## src/rtl/pss_search_ctrl_if.sv

```systemverilog
// Correlator-to-sequencer bus: per-sample magnitudes in, peak reports out.
interface pss_search_ctrl_if #(
    parameter int unsigned OUT_DW  = 24,
    parameter int unsigned TIME_DW = 32
) ();
    logic [3*OUT_DW-1:0] corr_i;
    logic                corr_valid_i;
    logic                peak_valid_o;
    logic [1:0]          peak_n_id_2_o;
    logic [TIME_DW-1:0]  peak_time_o;
    logic [OUT_DW-1:0]   peak_mag_o;

    // Correlator/frame-sync side: supplies magnitudes, consumes peak reports
    modport master (
        output corr_i, corr_valid_i,
        input  peak_valid_o, peak_n_id_2_o, peak_time_o, peak_mag_o
    );

    // Sequencer side
    modport slave (
        input  corr_i, corr_valid_i,
        output peak_valid_o, peak_n_id_2_o, peak_time_o, peak_mag_o
    );
endinterface

```

## src/rtl/pss_search_ctrl.sv

```systemverilog
// PSS search/track sequencer for the three N_ID_2 correlators.
module pss_search_ctrl #(
    parameter int unsigned OUT_DW    = 24,
    parameter int unsigned PERIOD    = 19200,
    parameter int unsigned HOLD_LEN  = 8,
    parameter int unsigned TRACK_WIN = 4,
    parameter int unsigned MAX_MISS  = 3,
    parameter int unsigned TIME_DW   = 32
) (
    input  logic                              clk_i,
    input  logic                              reset_ni,
    input  logic                              enable_i,
    input  logic [OUT_DW-1:0]                 threshold_i,
    pss_search_ctrl_if.slave                  bus,
    output logic [2:0]                        corr_enable_o,
    output logic                              locked_o,
    output logic [$clog2(MAX_MISS+1)-1:0]     miss_cnt_o,
    output logic [1:0]                        state_o
);
    localparam int unsigned MW = $clog2(MAX_MISS + 1);
    localparam int unsigned HW = (HOLD_LEN < 2) ? 1 : $clog2(HOLD_LEN + 1);

    typedef enum logic [1:0] {
        IDLE   = 2'd0,
        SEARCH = 2'd1,
        HOLD   = 2'd2,
        TRACK  = 2'd3
    } state_t;

    state_t              r_state;
    logic [TIME_DW-1:0]  r_sample_cnt;
    logic [2:0]          r_corr_en;
    logic                r_locked;
    logic [MW-1:0]       r_miss;
    logic [HW-1:0]       r_hold;
    logic [1:0]          r_nid;
    logic [OUT_DW-1:0]   r_mag;
    logic [TIME_DW-1:0]  r_time;
    logic [TIME_DW-1:0]  r_expected;
    logic                r_found;
    logic [OUT_DW-1:0]   r_found_mag;
    logic [TIME_DW-1:0]  r_found_time;
    logic                r_peak_valid;
    logic [1:0]          r_peak_nid;
    logic [TIME_DW-1:0]  r_peak_time;
    logic [OUT_DW-1:0]   r_peak_mag;

    logic [OUT_DW-1:0]   w_c [4];
    logic [OUT_DW-1:0]   w_c_nid;
    logic                w_s_hit;
    logic [1:0]          w_s_nid;
    logic [OUT_DW-1:0]   w_s_mag;
    logic                w_h_upd;
    logic [OUT_DW-1:0]   w_h_mag;
    logic [TIME_DW-1:0]  w_h_time;
    logic [TIME_DW-1:0]  w_rel;
    logic                w_in_win;
    logic                w_close;
    logic                w_t_hit;
    logic                w_t_found;
    logic [OUT_DW-1:0]   w_t_mag;
    logic [TIME_DW-1:0]  w_t_time;

    // Channel split, search arbitration (largest, then lowest k) and window tests
    always_comb begin
        for (int k = 0; k < 3; k++) begin
            w_c[k] = bus.corr_i[k*OUT_DW +: OUT_DW];
        end
        w_c[3] = '0;
        w_c_nid = w_c[r_nid];

        w_s_hit = 1'b0;
        w_s_nid = '0;
        w_s_mag = '0;
        for (int k = 0; k < 3; k++) begin
            if ((w_c[k] > threshold_i) && (!w_s_hit || (w_c[k] > w_s_mag))) begin
                w_s_hit = 1'b1;
                w_s_nid = 2'(k);
                w_s_mag = w_c[k];
            end
        end

        w_h_upd  = w_c_nid > r_mag;
        w_h_mag  = w_h_upd ? w_c_nid : r_mag;
        w_h_time = w_h_upd ? r_sample_cnt : r_time;

        // Offset from window start; modular arithmetic keeps counter wrap harmless
        w_rel    = r_sample_cnt - (r_expected - TIME_DW'(TRACK_WIN));
        w_in_win = w_rel <= TIME_DW'(2 * TRACK_WIN);
        w_close  = r_sample_cnt == (r_expected + TIME_DW'(TRACK_WIN));

        w_t_hit   = w_in_win && (w_c_nid > threshold_i) && (!r_found || (w_c_nid > r_found_mag));
        w_t_found = r_found || w_t_hit;
        w_t_mag   = w_t_hit ? w_c_nid : r_found_mag;
        w_t_time  = w_t_hit ? r_sample_cnt : r_found_time;
    end

    // Sequencer state, sample counter and registered outputs
    always_ff @(posedge clk_i or negedge reset_ni) begin
        if (!reset_ni) begin
            r_state      <= IDLE;
            r_sample_cnt <= '0;
            r_corr_en    <= '0;
            r_locked     <= 1'b0;
            r_miss       <= '0;
            r_hold       <= '0;
            r_nid        <= '0;
            r_mag        <= '0;
            r_time       <= '0;
            r_expected   <= '0;
            r_found      <= 1'b0;
            r_found_mag  <= '0;
            r_found_time <= '0;
            r_peak_valid <= 1'b0;
            r_peak_nid   <= '0;
            r_peak_time  <= '0;
            r_peak_mag   <= '0;
        end else begin
            r_peak_valid <= 1'b0;
            if (bus.corr_valid_i) begin
                r_sample_cnt <= r_sample_cnt + TIME_DW'(1);
            end
            if (!enable_i) begin
                // Disable overrides any report closing this cycle
                r_state   <= IDLE;
                r_corr_en <= '0;
                r_locked  <= 1'b0;
                r_miss    <= '0;
                r_found   <= 1'b0;
            end else begin
                case (r_state)
                    IDLE: begin
                        r_state   <= SEARCH;
                        r_corr_en <= 3'b111;
                    end
                    SEARCH: begin
                        if (bus.corr_valid_i && w_s_hit) begin
                            r_nid   <= w_s_nid;
                            r_mag   <= w_s_mag;
                            r_time  <= r_sample_cnt;
                            r_hold  <= '0;
                            r_state <= HOLD;
                        end
                    end
                    HOLD: begin
                        if (bus.corr_valid_i) begin
                            r_hold <= r_hold + HW'(1);
                            r_mag  <= w_h_mag;
                            r_time <= w_h_time;
                            if (r_hold == HW'(HOLD_LEN - 1)) begin
                                r_peak_valid <= 1'b1;
                                r_peak_nid   <= r_nid;
                                r_peak_time  <= w_h_time;
                                r_peak_mag   <= w_h_mag;
                                r_state      <= TRACK;
                                r_corr_en    <= 3'b001 << r_nid;
                                r_locked     <= 1'b1;
                                r_miss       <= '0;
                                r_found      <= 1'b0;
                                r_expected   <= w_h_time + TIME_DW'(PERIOD);
                            end
                        end
                    end
                    TRACK: begin
                        if (bus.corr_valid_i) begin
                            if (w_close) begin
                                r_found <= 1'b0;
                                if (w_t_found) begin
                                    r_peak_valid <= 1'b1;
                                    r_peak_nid   <= r_nid;
                                    r_peak_time  <= w_t_time;
                                    r_peak_mag   <= w_t_mag;
                                    r_expected   <= w_t_time + TIME_DW'(PERIOD);
                                    r_miss       <= '0;
                                end else begin
                                    r_expected <= r_expected + TIME_DW'(PERIOD);
                                    if (r_miss == MW'(MAX_MISS - 1)) begin
                                        r_state   <= SEARCH;
                                        r_locked  <= 1'b0;
                                        r_corr_en <= 3'b111;
                                        r_miss    <= '0;
                                    end else begin
                                        r_miss <= r_miss + MW'(1);
                                    end
                                end
                            end else if (w_in_win) begin
                                r_found      <= w_t_found;
                                r_found_mag  <= w_t_mag;
                                r_found_time <= w_t_time;
                            end
                        end
                    end
                endcase
            end
        end
    end

    assign corr_enable_o     = r_corr_en;
    assign locked_o          = r_locked;
    assign miss_cnt_o        = r_miss;
    assign state_o           = 2'(r_state);
    assign bus.peak_valid_o  = r_peak_valid;
    assign bus.peak_n_id_2_o = r_peak_nid;
    assign bus.peak_time_o   = r_peak_time;
    assign bus.peak_mag_o    = r_peak_mag;
endmodule

```

## src/flat_wrapper.sv

```systemverilog
// flat-port wrapper written by rule: the top's interface ports become plain ports
module pss_search_ctrl_flat 
#(
    parameter int unsigned OUT_DW    = 24,
    parameter int unsigned PERIOD    = 19200,
    parameter int unsigned HOLD_LEN  = 8,
    parameter int unsigned TRACK_WIN = 4,
    parameter int unsigned MAX_MISS  = 3,
    parameter int unsigned TIME_DW   = 32
)
  (clk_i, reset_ni, enable_i, threshold_i, corr_enable_o, locked_o, miss_cnt_o, state_o, bus_corr_i, bus_corr_valid_i, bus_peak_valid_o, bus_peak_n_id_2_o, bus_peak_time_o, bus_peak_mag_o);
  pss_search_ctrl_if #(.OUT_DW(OUT_DW), .TIME_DW(TIME_DW)) bus_i ();
  input  logic clk_i;
  input  logic reset_ni;
  input  logic enable_i;
  input  logic [OUT_DW-1:0] threshold_i;
  output logic [2:0] corr_enable_o;
  output logic locked_o;
  output logic [$clog2(MAX_MISS+1)-1:0] miss_cnt_o;
  output logic [1:0] state_o;
  input wire logic [$bits(bus_i.corr_i)-1:0] bus_corr_i;
  input wire logic [$bits(bus_i.corr_valid_i)-1:0] bus_corr_valid_i;
  output wire logic [$bits(bus_i.peak_valid_o)-1:0] bus_peak_valid_o;
  output wire logic [$bits(bus_i.peak_n_id_2_o)-1:0] bus_peak_n_id_2_o;
  output wire logic [$bits(bus_i.peak_time_o)-1:0] bus_peak_time_o;
  output wire logic [$bits(bus_i.peak_mag_o)-1:0] bus_peak_mag_o;
  assign bus_i.corr_i = bus_corr_i;
  assign bus_i.corr_valid_i = bus_corr_valid_i;
  assign bus_peak_valid_o = bus_i.peak_valid_o;
  assign bus_peak_n_id_2_o = bus_i.peak_n_id_2_o;
  assign bus_peak_time_o = bus_i.peak_time_o;
  assign bus_peak_mag_o = bus_i.peak_mag_o;
  pss_search_ctrl #(.OUT_DW(OUT_DW), .PERIOD(PERIOD), .HOLD_LEN(HOLD_LEN), .TRACK_WIN(TRACK_WIN), .MAX_MISS(MAX_MISS), .TIME_DW(TIME_DW)) u_core (.clk_i(clk_i), .reset_ni(reset_ni), .enable_i(enable_i), .threshold_i(threshold_i), .bus(bus_i), .corr_enable_o(corr_enable_o), .locked_o(locked_o), .miss_cnt_o(miss_cnt_o), .state_o(state_o));
endmodule
```

## config.mk

```make
export PLATFORM = ihp-sg13g2
export DESIGN_NAME = pss_search_ctrl_flat
export DESIGN_NICKNAME = d
export VERILOG_FILES = /design/src/rtl/pss_search_ctrl_if.sv /design/src/rtl/pss_search_ctrl.sv /design/src/flat_wrapper.sv
export SDC_FILE = /design/constraint.sdc
export NUM_CORES = 1
export LEC_CHECK = 0
export BUFFER_PORTS_ARGS = -buffer_cell sg13g2_buf_4
export CAP_MARGIN = 40
export CELL_PAD_IN_SITES_DETAIL_PLACEMENT = 1
export CELL_PAD_IN_SITES_GLOBAL_PLACEMENT = 2
export CORE_MARGIN = 25
export CORE_UTILIZATION = 42
export DETAILED_ROUTE_END_ITERATION = 8
export MAX_ROUTING_LAYER = Metal4
export PLACE_DENSITY = 0.85
export REMOVE_ABC_BUFFERS = 1
export SLEW_MARGIN = 5
export SYNTH_ARGS = -nofsm -noshare
export SYNTH_HDL_FRONTEND = slang
export SYNTH_SLANG_ARGS = --single-unit
export TNS_END_PERCENT = 100
```

## constraint.sdc

```tcl
create_clock -name clk_i -period 8.3 [get_ports clk_i]
set_input_delay 1.245 -clock clk_i [delete_from_list [all_inputs] [get_ports clk_i]]
set_output_delay 1.245 -clock clk_i [all_outputs]
set_load 0.005 [all_outputs]
```

==> impl_metrics.ini <==
[global_routing]
grt_pass1_vias = 23000
grt_max_degree = 9
grt_pass1_wl_um = 170000
grt_usage_pct = 15.0
grt_overflow_total = 0
antenna_found_initial = 0

[critical_path]
cp_slowest_cell = a221oi_1
endpoint_kind = register
cpMostUsedCell = buf_1
crit_required_ns = 8.42
startpoint_type = primary input
worstSetupPathType = primary input to register
max_stage_delay_ns = 0.56
cp_max_fo = 8
cp_data_arrival_time_ns = 6.88

[route]
drt_first_pass_iters = 5
drt_iter0_drc = 1604
drt_wl_total_um = 113000
via_per_inst = 7.01
routed-via-count = 22800
drc_errors = 0
routedWlPerCell_um = 34.8
final_antenna_net_count = 0

[synth]
yosysSeqAreaShare_pct = 29.0
postSynthAreaPerCell_um2 = 12.7
yosysWarnings = 1
synth_xor_area_share_pct = 7.68
synth_comb_area_leader = simple AND/OR/NAND/NOR gates
synthMuxAreaShare_pct = 7.02
synth_cells = 3222
syn_area_um2 = 40800
yosys.area_share.simple_pct = 24.3
synth_cell_types = 33
synthTopCellsByArea = dfrbpq_1 (29%), o21ai_1 (9.0%), mux2_1 (7.0%), nand2_1 (6.6%), buf_1 (5.9%)
synth_compound_area_share_pct = 21.1
synth_top_area_share_pct = 29.0
ys_seq_elements = 242
synth_top_area_cell = dfrbpq_1

[die]
core_um2 = 96400
die-height_um = 362
ioPinCount = 167
taps = 0
initial_utilization_pct = 42.3
design.die.area_um2 = 131000
num_rows = 82
die_width_um = 362

[sta]
finalSetupTns_ns = 0
drv_slew = 0
final.setup.worst_slack_ns = 1.54
fanout_violations = 0
slew_headroom_pct = 68.3
max_freq_mhz = 148
fin_crit_sh_pct = 81.4
hold_viol_final = 0
min_period_ns = 6.76
finClkSkew_ns = 0.0115
tightestPinTransition_ns = 0.796
hold_slack_ns = 0.282
grt_setup_unrepaired = false
setup_viol = 0

[clock_network]
clk_path_buf_depth = 3
cts_tree = built
ctsRootBufferMaster = buf_16
cts_made_buffers = 40
cts_resized = 0
htree_levels = 3
clock-sinks = 242
clk_pin_slew_ns = 0.02
clk_latency_ns = 0.27
cts_setup_buffers = 0
holdBufCountCts = 0

[cells_and_area]
utilization_pct = 45.0
antenna_cells = 0
syn2layout_area_growth_pct = 6.37
layout.nets = 3348
drive_above_1_share_pct = 6.65
mostFrequentLayoutCell = o21ai_1
fillers = 6998
final_cell_mix = o21ai_1 (405), nand2_1 (373), dfrbpq_1 (242), buf_1 (237), nor2_1 (198)

[run]
maxCapViolCount = 0

[pwr]
powerDensity_nw_per_um2 = 131
p_leak_nw = 3220
p_total_mw = 5.69
peakVddDrop_uv = 4570

[placement]
gp_congestion = 0.687
dpl.hpwl_um = 93200
place_ws_ns = 1.41
io_buffer_count = 166

[hold_path]
hold_path_class = register to register

[status]
status = complete, no violations
-- stage by stage --
step / cells / cell area, um2
floorplan: 2802 / 37400
global placement: 3206 / 41500
detailed placement: 3206 / 41500
CTS: 3248 / 43400
global route: 3248 / 43400
finish: 3248 / 43400
-- worst max-delay path, delay by kind of cell --
| kind | cells | cell delay [ns] |
|---|---|---|
| buffers and inverters | 6 | 1.23 |
| and+or+nand+nor | 10 | 2.11 |
| muxes | 1 | 0.21 |
| AOI/OAI and AO/OA | 8 | 2.07 |
-- routing by layer --
layer | global-route usage (%) | wire length [um]
Metal5 | - | 0
Metal4 | 0.377 | 5720
Metal3 | 16.9 | 49500
Metal2 | 27.3 | 57700
-- cell type report --
type,instances,area (um2),share of cell area [%]
flip-flops and latches,242,11900,27.3
repair buffers,404,4140,9.55
multi-input cells,2376,24500,56.5
inverters,184,1000,2.31
clock buffers,42,1910,4.39
-- report_power, final --
part,internal [mW],switching (mW),total [mW]
logic,0.975,1.57,2.54
registers,1.89,0.148,2.04
clock network,0.736,0.373,1.11
-- cell families (layout without fill, tap and decap cells) --
group           count (synthesis)  in the layout
buf+inv                       604            630
compound gates                853            853
mux                           158            158
xor+xnor                      216            216
flops                         242            242
simple gates                 1149           1149
-- final timing paths --
kind	startpoint	end	slack (ns)	cells past startpoint
min in group asynchronous	reset_ni	u_core.r_time[4]	1.19	1
setup reg to reg	u_core.r_nid[1]	u_core.r_expected[31]	2.65	23
max in group asynchronous	reset_ni	u_core.corr_enable_o[0]	5.68	7
hold reg to reg	u_core.r_time[27]	u_core.r_time[27]	0.28	2
setup / recovery	bus_corr_i[23]	u_core.r_mag[16]	1.54	25
hold / removal	u_core.r_time[27]	u_core.r_time[27]	0.28	2
-- synthesized netlist by cell type --
library cell / n
o21ai_1: 405
nand2_1: 373
buf_1: 329
dfrbpq_1: 242
nor2_1: 198
a21oi_1: 187
inv_1: 184
mux2_1: 158
xnor2_1: 151
a22oi_1: 116
nand2b_1: 106
nor2b_1: 81
nand3_1: 78
a21o_1: 75
nor3_1: 71
buf_2: 69
a221oi_1: 68
xor2_1: 65
and2_1: 53
nand4_1: 44
nor4_1: 36
or2_1: 26
and4_1: 20
nand3b_1: 19
and3_1: 17
buf_4: 14
or4_1: 12
or3_1: 10
buf_8: 6
nor2_2: 3
a21oi_2: 2
buf_16: 2
nor4_2: 2
-- state kept, by name (all words and copies together) (netlist names), 4 cells and up --
| name | count |
|---|---|
| u_core.r_sample_cnt | 32 |
| u_core.r_hold | 4 |
| u_core.r_found_time | 32 |
| u_core.r_expected | 24 |
| u_core.r_found_mag | 24 |
| u_core.r_time | 32 |
| u_core.bus.peak_time_o | 32 |
| u_core.bus.peak_mag_o | 24 |
| u_core.r_mag | 24 |
Power figures use the tool's default switching activity.
